$ cat src/rtl/toy_mext_iq_pkg.sv
`default_nettype none
// +--------------------------------------------------------------------+
// | toy_pack : shared types and sizing constants for the M-ext IQ      |
// | Rev 1.0                                                            |
// +--------------------------------------------------------------------+
package toy_pack;
  localparam int REG_WIDTH        = 32;
  localparam int PHY_REG_ID_WIDTH = 6;
  localparam int INST_ID_WIDTH    = 8;
  localparam int MEXT_IQ_DEPTH    = 4;
  localparam int MEXT_IQ_WB_NUM   = 2;

  typedef struct packed {
    logic [INST_ID_WIDTH-1:0]    inst_id;
    logic [31:0]                 inst_pld;
    logic [PHY_REG_ID_WIDTH-1:0] inst_rd;
    logic [REG_WIDTH-1:0]        reg_rs1_val;
    logic [REG_WIDTH-1:0]        reg_rs2_val;
  } forward_pkg;

  typedef struct packed {
    forward_pkg                  fwd;
    logic [PHY_REG_ID_WIDTH-1:0] rs1_idx;
    logic [PHY_REG_ID_WIDTH-1:0] rs2_idx;
    logic                        rs1_rdy;
    logic                        rs2_rdy;
  } mext_iq_entry_t;
endpackage
`default_nettype wire

$ cat src/rtl/toy_mext_iq_wb_match.sv
`default_nettype none
// +--------------------------------------------------------------------+
// | toy_mext_iq_wb_match : one operand index vs. all writeback ports,  |
// | lowest matching port wins. Rev 1.0                                 |
// +--------------------------------------------------------------------+
module toy_mext_iq_wb_match
  import toy_pack::*;
#(
  parameter int WB_NUM = MEXT_IQ_WB_NUM
) (
  input  logic [PHY_REG_ID_WIDTH-1:0]             idx,
  input  logic [WB_NUM-1:0]                       wb_en,
  input  logic [WB_NUM-1:0][PHY_REG_ID_WIDTH-1:0] wb_index,
  input  logic [WB_NUM-1:0][REG_WIDTH-1:0]        wb_val,
  output logic                                    hit,
  output logic [REG_WIDTH-1:0]                    val
);
  // Scan high to low so the lowest matching port is the last to write.
  always_comb begin
    hit = 1'b0;
    val = '0;
    for (int p = WB_NUM - 1; p >= 0; p--) begin
      if (wb_en[p] && (wb_index[p] == idx)) begin
        hit = 1'b1;
        val = wb_val[p];
      end
    end
  end
endmodule
`default_nettype wire

$ cat src/rtl/toy_mext_iq.sv
`default_nettype none
// +--------------------------------------------------------------------+
// | toy_mext_iq : collapsing issue queue for the M-extension unit.     |
// | Optional same-cycle bypass: TOY_MEXT_IQ_BYPASS_EN. Rev 1.0         |
// +--------------------------------------------------------------------+
module toy_mext_iq
  import toy_pack::*;
#(
  parameter int DEPTH  = MEXT_IQ_DEPTH,
  parameter int WB_NUM = MEXT_IQ_WB_NUM
) (
  input  logic                                    clk,
  input  logic                                    rst,
  input  logic                                    enq_vld,
  output logic                                    enq_rdy,
  input  forward_pkg                              enq_pld,
  input  logic [PHY_REG_ID_WIDTH-1:0]             enq_rs1_idx,
  input  logic [PHY_REG_ID_WIDTH-1:0]             enq_rs2_idx,
  input  logic                                    enq_rs1_rdy,
  input  logic                                    enq_rs2_rdy,
  input  logic [WB_NUM-1:0]                       wb_en,
  input  logic [WB_NUM-1:0][PHY_REG_ID_WIDTH-1:0] wb_index,
  input  logic [WB_NUM-1:0][REG_WIDTH-1:0]        wb_val,
  input  logic                                    cancel_en,
  output logic                                    instruction_vld,
  input  logic                                    instruction_rdy,
  output forward_pkg                              instruction_pld,
  output logic [$clog2(DEPTH+1)-1:0]              iq_count
);
  localparam int CW = $clog2(DEPTH + 1);
  localparam int IW = $clog2(DEPTH);

  mext_iq_entry_t r_ent [DEPTH];
  logic [CW-1:0]  r_count;

  // Slots 0..DEPTH-1 are the queue after capture; slot DEPTH is the incoming op.
  mext_iq_entry_t w_cap [DEPTH+1];
  mext_iq_entry_t w_nxt [DEPTH];
  logic [DEPTH-1:0] w_slot_rdy;
  logic [IW-1:0]  w_sel;
  logic           w_any;
  logic           w_byp;
  logic           w_issue_fire;
  logic           w_q_issue;
  logic           w_enq_wr;
  logic [CW-1:0]  w_wr_ptr;

  for (genvar i = 0; i <= DEPTH; i++) begin : g_cap
    mext_iq_entry_t        w_src;
    mext_iq_entry_t        w_out;
    logic                  w_hit1, w_hit2;
    logic [REG_WIDTH-1:0]  w_val1, w_val2;

    if (i < DEPTH) begin : g_slot
      assign w_src = r_ent[i];
      assign w_slot_rdy[i] = (CW'(i) < r_count) & r_ent[i].rs1_rdy & r_ent[i].rs2_rdy;
    end else begin : g_enq
      assign w_src = '{fwd: enq_pld, rs1_idx: enq_rs1_idx, rs2_idx: enq_rs2_idx,
                       rs1_rdy: enq_rs1_rdy, rs2_rdy: enq_rs2_rdy};
    end

    toy_mext_iq_wb_match #(.WB_NUM(WB_NUM)) u_m1 (
      .idx(w_src.rs1_idx), .wb_en(wb_en), .wb_index(wb_index), .wb_val(wb_val),
      .hit(w_hit1), .val(w_val1)
    );
    toy_mext_iq_wb_match #(.WB_NUM(WB_NUM)) u_m2 (
      .idx(w_src.rs2_idx), .wb_en(wb_en), .wb_index(wb_index), .wb_val(wb_val),
      .hit(w_hit2), .val(w_val2)
    );

    always_comb begin
      w_out = w_src;
      if (!w_src.rs1_rdy && w_hit1) begin
        w_out.rs1_rdy         = 1'b1;
        w_out.fwd.reg_rs1_val = w_val1;
      end
      if (!w_src.rs2_rdy && w_hit2) begin
        w_out.rs2_rdy         = 1'b1;
        w_out.fwd.reg_rs2_val = w_val2;
      end
    end
    assign w_cap[i] = w_out;
  end

  always_comb begin
    w_any = 1'b0;
    w_sel = '0;
    for (int i = DEPTH - 1; i >= 0; i--) begin
      if (w_slot_rdy[i]) begin
        w_any = 1'b1;
        w_sel = IW'(i);
      end
    end
  end

  assign enq_rdy  = (r_count < CW'(DEPTH));
  assign iq_count = r_count;

`ifdef TOY_MEXT_IQ_BYPASS_EN
  assign w_byp = ~w_any & enq_vld & enq_rdy & w_cap[DEPTH].rs1_rdy & w_cap[DEPTH].rs2_rdy;
  assign instruction_pld = w_any ? r_ent[w_sel].fwd : w_cap[DEPTH].fwd;
`else
  assign w_byp = 1'b0;
  assign instruction_pld = r_ent[w_sel].fwd;
`endif

  assign instruction_vld = (w_any | w_byp) & ~cancel_en;
  assign w_issue_fire    = instruction_vld & instruction_rdy;
  assign w_q_issue       = w_issue_fire & w_any;
  // A bypassed op leaves through the issue port and is never stored.
  assign w_enq_wr        = enq_vld & enq_rdy & ~cancel_en & ~(w_issue_fire & ~w_any);
  assign w_wr_ptr        = r_count - CW'(w_q_issue);

  always_comb begin
    for (int i = 0; i < DEPTH; i++) begin
      w_nxt[i] = w_cap[i];
      if (w_q_issue && (IW'(i) >= w_sel)) w_nxt[i] = w_cap[i+1];
      if (w_enq_wr && (CW'(i) == w_wr_ptr)) w_nxt[i] = w_cap[DEPTH];
    end
  end

  always_ff @(posedge clk or posedge rst) begin
    if (rst) begin
      r_count <= '0;
      for (int i = 0; i < DEPTH; i++) r_ent[i] <= '0;
    end else begin
      for (int i = 0; i < DEPTH; i++) r_ent[i] <= w_nxt[i];
      if (cancel_en) r_count <= '0;
      else           r_count <= r_count + CW'(w_enq_wr) - CW'(w_q_issue);
    end
  end
endmodule
`default_nettype wire

$ cat config.mk
export PLATFORM = ihp-sg13g2
export DESIGN_NAME = toy_mext_iq
export DESIGN_NICKNAME = d
export VERILOG_FILES = /design/src/rtl/toy_mext_iq_pkg.sv /design/src/rtl/toy_mext_iq_wb_match.sv /design/src/rtl/toy_mext_iq.sv
export SDC_FILE = /design/constraint.sdc
export NUM_CORES = 2
export LEC_CHECK = 0
export BUFFER_PORTS_ARGS = -buffer_cell sg13g2_buf_4
export CORE_UTILIZATION = 37
export DETAILED_ROUTE_END_ITERATION = 10
export PLACE_DENSITY_LB_ADDON = 0.25
export REMOVE_ABC_BUFFERS = 1
export SLEW_MARGIN = 30
export SYNTH_ARGS = -nofsm -noshare
export SYNTH_HDL_FRONTEND = slang
export SYNTH_SLANG_ARGS = --single-unit
export TNS_END_PERCENT = 30
$ cat constraint.sdc
create_clock -name clk -period 12.55 [get_ports clk]
set_input_delay 1.255 -clock clk [delete_from_list [all_inputs] [get_ports clk]]
set_output_delay 1.255 -clock clk [all_outputs]
set_load 0.01 [all_outputs]
==> reports/metrics.yaml <==
yosys:
  synth.area.top_cells: "dfrbpq_1 (38%), mux2_1 (34%), mux4_1 (6.6%)"
  ys_seq_elements: 499
  ys_types: 38
  synth_top_flop_cell: "dfrbpq_1"
  yosysWarnings: 1
  ys_seq_area_frac: 0.3832
  synth_top_area_frac: 0.3832
  synth_area_per_cell_um2: 21.25
  synthCells: 3002
  syn_area_um2: 63800
  yosys.area.top_type: "dfrbpq_1"
pwr:
  irDropWorstVdd_uv: 2342
  p_sw_frac: 0.2442
  netSwitchingPower_w: 0.001777
  comb_power_share: 0.311
  seq_power_share: 0.487
  power.leakage_nw: 6838
  power_density_nw_per_um2: 104.2
  power_frac_clock: 0.202
  p_int_w: 0.005493
sta:
  drv_fanout: 1
  tightest_slew_ns: 1.004
  finalSetupTns_ns: 0
  drv_slew: 0
  setup_viol: 0
  min_period_ns: 5.049
  post-route-period-util: 0.4023
  holdWs_ns: 0.2832
  rsz0062_at_grt: "false"
  hold_viol: 0
  slew_headroom: 0.5997
  skew_ns: 0.01723
  clock.fmax_ghz: 0.1980
placed_design:
  gp_congestion: 0.5114
  dpl.hpwl_um: 126000
  port_buffers: 321
  place_inst: 3337
worst_setup_path:
  worstRegToRegCells: 10
  cp_slowest_cell: "nor2b_1"
  worst_setup_path_end_kind: "output port"
  cp_max_fo: 8
  crit_family: "buffers and inverters"
  crit_buf_inv: 6
  worstReg2RegStart: "g_cap[3].w_out[3]"
  crit_top_cell: "buf_1"
  startpoint_type: "register"
  cp.arrival_ns: 3.79
  critPathMaxStageDelay_ns: 0.45
  required_ns: 11.29
  cp.depth: 10
  cp-startpoint: "iq_count[0]"
  crit_type: "register to output port"
  worstPathCellList: "or3_1 -> a22oi_1 -> nor2b_1 -> buf_1 -> buf_1 -> buf_1 -> buf_1 -> buf_1 -> mux4_1 -> buf_4"
clock_tree:
  cts_resized: 0
  cts_buffers: 80
  cts_buffer_depth: 3
  cts_tree: "built"
  cts_hold_buffers: 0
  clock-sinks: 499
  postCtsSetupBuffers: 0
  clk_pin_slew_ns: 0.02
  clk_latency_ns: 0.34
  cts_root_buffer: "buf_16"
  htree_num_levels: 4
floorplanning:
  tap_cells: 0
  start_util: 0.3734
  core_area_um2: 170900
  num_io_pins: 322
  core.rowCount: 109
  dieArea_um2: 202700
  die_y_um: 450.2
  die_x_um: 450.2
run_status:
  run_status: "finished, violations left"
  violations: "max-fanout violations"
drt:
  drt_iter0_drc: 1577
  first_pass_iters: 5
  drt_wl_total_um: 162900
  metal2_length_um: 84010
  wire_per_inst_um: 47.64
  metal4WireLength_um: 4232
  drc_errors: 0
  num_vias: 25390
  viasPerCell: 7.426
  ant_nets: 0
  route.metal3.wl_um: 74590
finish:
  mostFrequentLayoutCells: "mux2_1 (1,189), dfrbpq_1 (499), buf_1 (460), buf_4 (321), o21ai_1 (191)"
  fin_cells: 3419
  area_delta_synth_final_pct: 9.451
  nNetsFinal: 3626
  insertedDiodeCount: 0
  fin_util: 0.4087
  fillers: 10040
  final_layout_size_suffix_gt1_frac: 0.1226
  mostFrequentLayoutCell: "mux2_1"
job:
  maxCapViolations: 0
global_route:
  grt_pass1_vias: 26850
  grt_max_degree: 17
  grt-ovfl-total: 0
  grt_use_total: 0.1019
  grt_pass1_wl_um: 234300
  antenna_found_initial: 0
worst_hold_path:
  hold_class: "register to register"
  holdPathStages: 2
  min_from: "g_cap[0].w_src[35]"
## stage by stage
| stage | total power [W] | cell area (um^2) | setup WS (ns) |
|---|---|---|---|
| 6_report | 0.007277 | 69830 | 7.501 |
| 2_1_floorplan | 0.005321 | 58110 | 2.707 |
| 3_3_place_gp | 0.005752 | 66110 | 7.971 |
| 5_1_grt | 0.007585 | 69830 | 7.264 |
| 3_5_place_dp | 0.005816 | 66110 | 7.877 |
| 4_1_cts | 0.007292 | 69830 | 7.453 |
## routing by layer
| layer | global-route usage | share of wire | vias to the layer above |
|---|---|---|---|
| Metal5 | 0 | 0.00021 | - |
| Metal4 | 0.001985 | 0.026 | 6 |
| Metal3 | 0.1696 | 0.46 | 625 |
| Metal2 | 0.2423 | 0.52 | 12560 |
| Metal1 | - | - | 12200 |
## logic make-up after synthesis
| family | Yosys count | share of synthesized area |
|---|---|---|
| muxes | 1299 | 0.4038 |
| DFF | 499 | 0.3832 |
| buffers and inverters | 453 | 0.08976 |
| AOI/OAI and AO/OA | 343 | 0.05545 |
| and+or+nand+nor | 287 | 0.04024 |
| xor gates and xnor gates | 121 | 0.02753 |
## sequential cells by signal (all words and copies together), names as in the netlist
| register | cells |
|---|---|
| g_cap.w_src | 264 |
| g_cap.w_out | 232 |
| iq_count | 3 |
## worst min-delay path, cell delays in order (launching register included)
cell and delay (ns):
dfrbpq_1 0.18, nand2_1 0.04, o21ai_1 0.04
## cell usage after synthesis, types with 2 or more instances
master       n
buf_1      134
a21oi_1     68
buf_8       54
a22oi_1      6
and4_1      20
dfrbpq_1   499
buf_4       89
mux2_1    1189
xnor2_1     97
nand2_1    129
nand3b_1     8
a221oi_1    67
buf_2      152
inv_1        7
and2_1      10
nor2_1      13
nand4_1     13
or3_1        2
nand2b_1     3
nor2_2       2
buf_16      17
mux4_1     110
a21o_1       5
nor3_1       8
xor2_1      24
nor3_2       2
o21ai_1    191
nand3_1      3
nor2b_1     66
a21oi_2      6
## worst paths after layout
check,end,slack (ns)
min in group asynchronous,g_cap[0].w_src[74],1.32
max,instruction_pld[22],7.50
min,g_cap[0].w_src[35],0.28
max in group asynchronous,g_cap[1].w_src[58],9.55
max reg2reg,g_cap[2].w_src[23],9.01
min reg2reg,g_cap[0].w_src[35],0.28
## layout make-up
class | instances | area (um^2) | share of cell area
flip-flops and latches | 499 | 24450 | 0.3501
inverters | 7 | 38.10 | 0.0005457
repair buffers | 781 | 7998 | 0.1145
clock buffers | 82 | 3720 | 0.05327
multi-input cells | 2050 | 33630 | 0.4816
## power by group through the flow
stage / Sequential [W] / Combinational [W] / Clock, W
3_3_place_gp: 0.00354 / 0.00222 / 0
4_1_cts: 0.00354 / 0.00228 / 0.00147
5_1_grt: 0.00360 / 0.00244 / 0.00154
6_report: 0.00354 / 0.00226 / 0.00147
2_1_floorplan: 0.00350 / 0.00182 / 0
3_5_place_dp: 0.00356 / 0.00226 / 0
(Power assumes the default switching activity.)
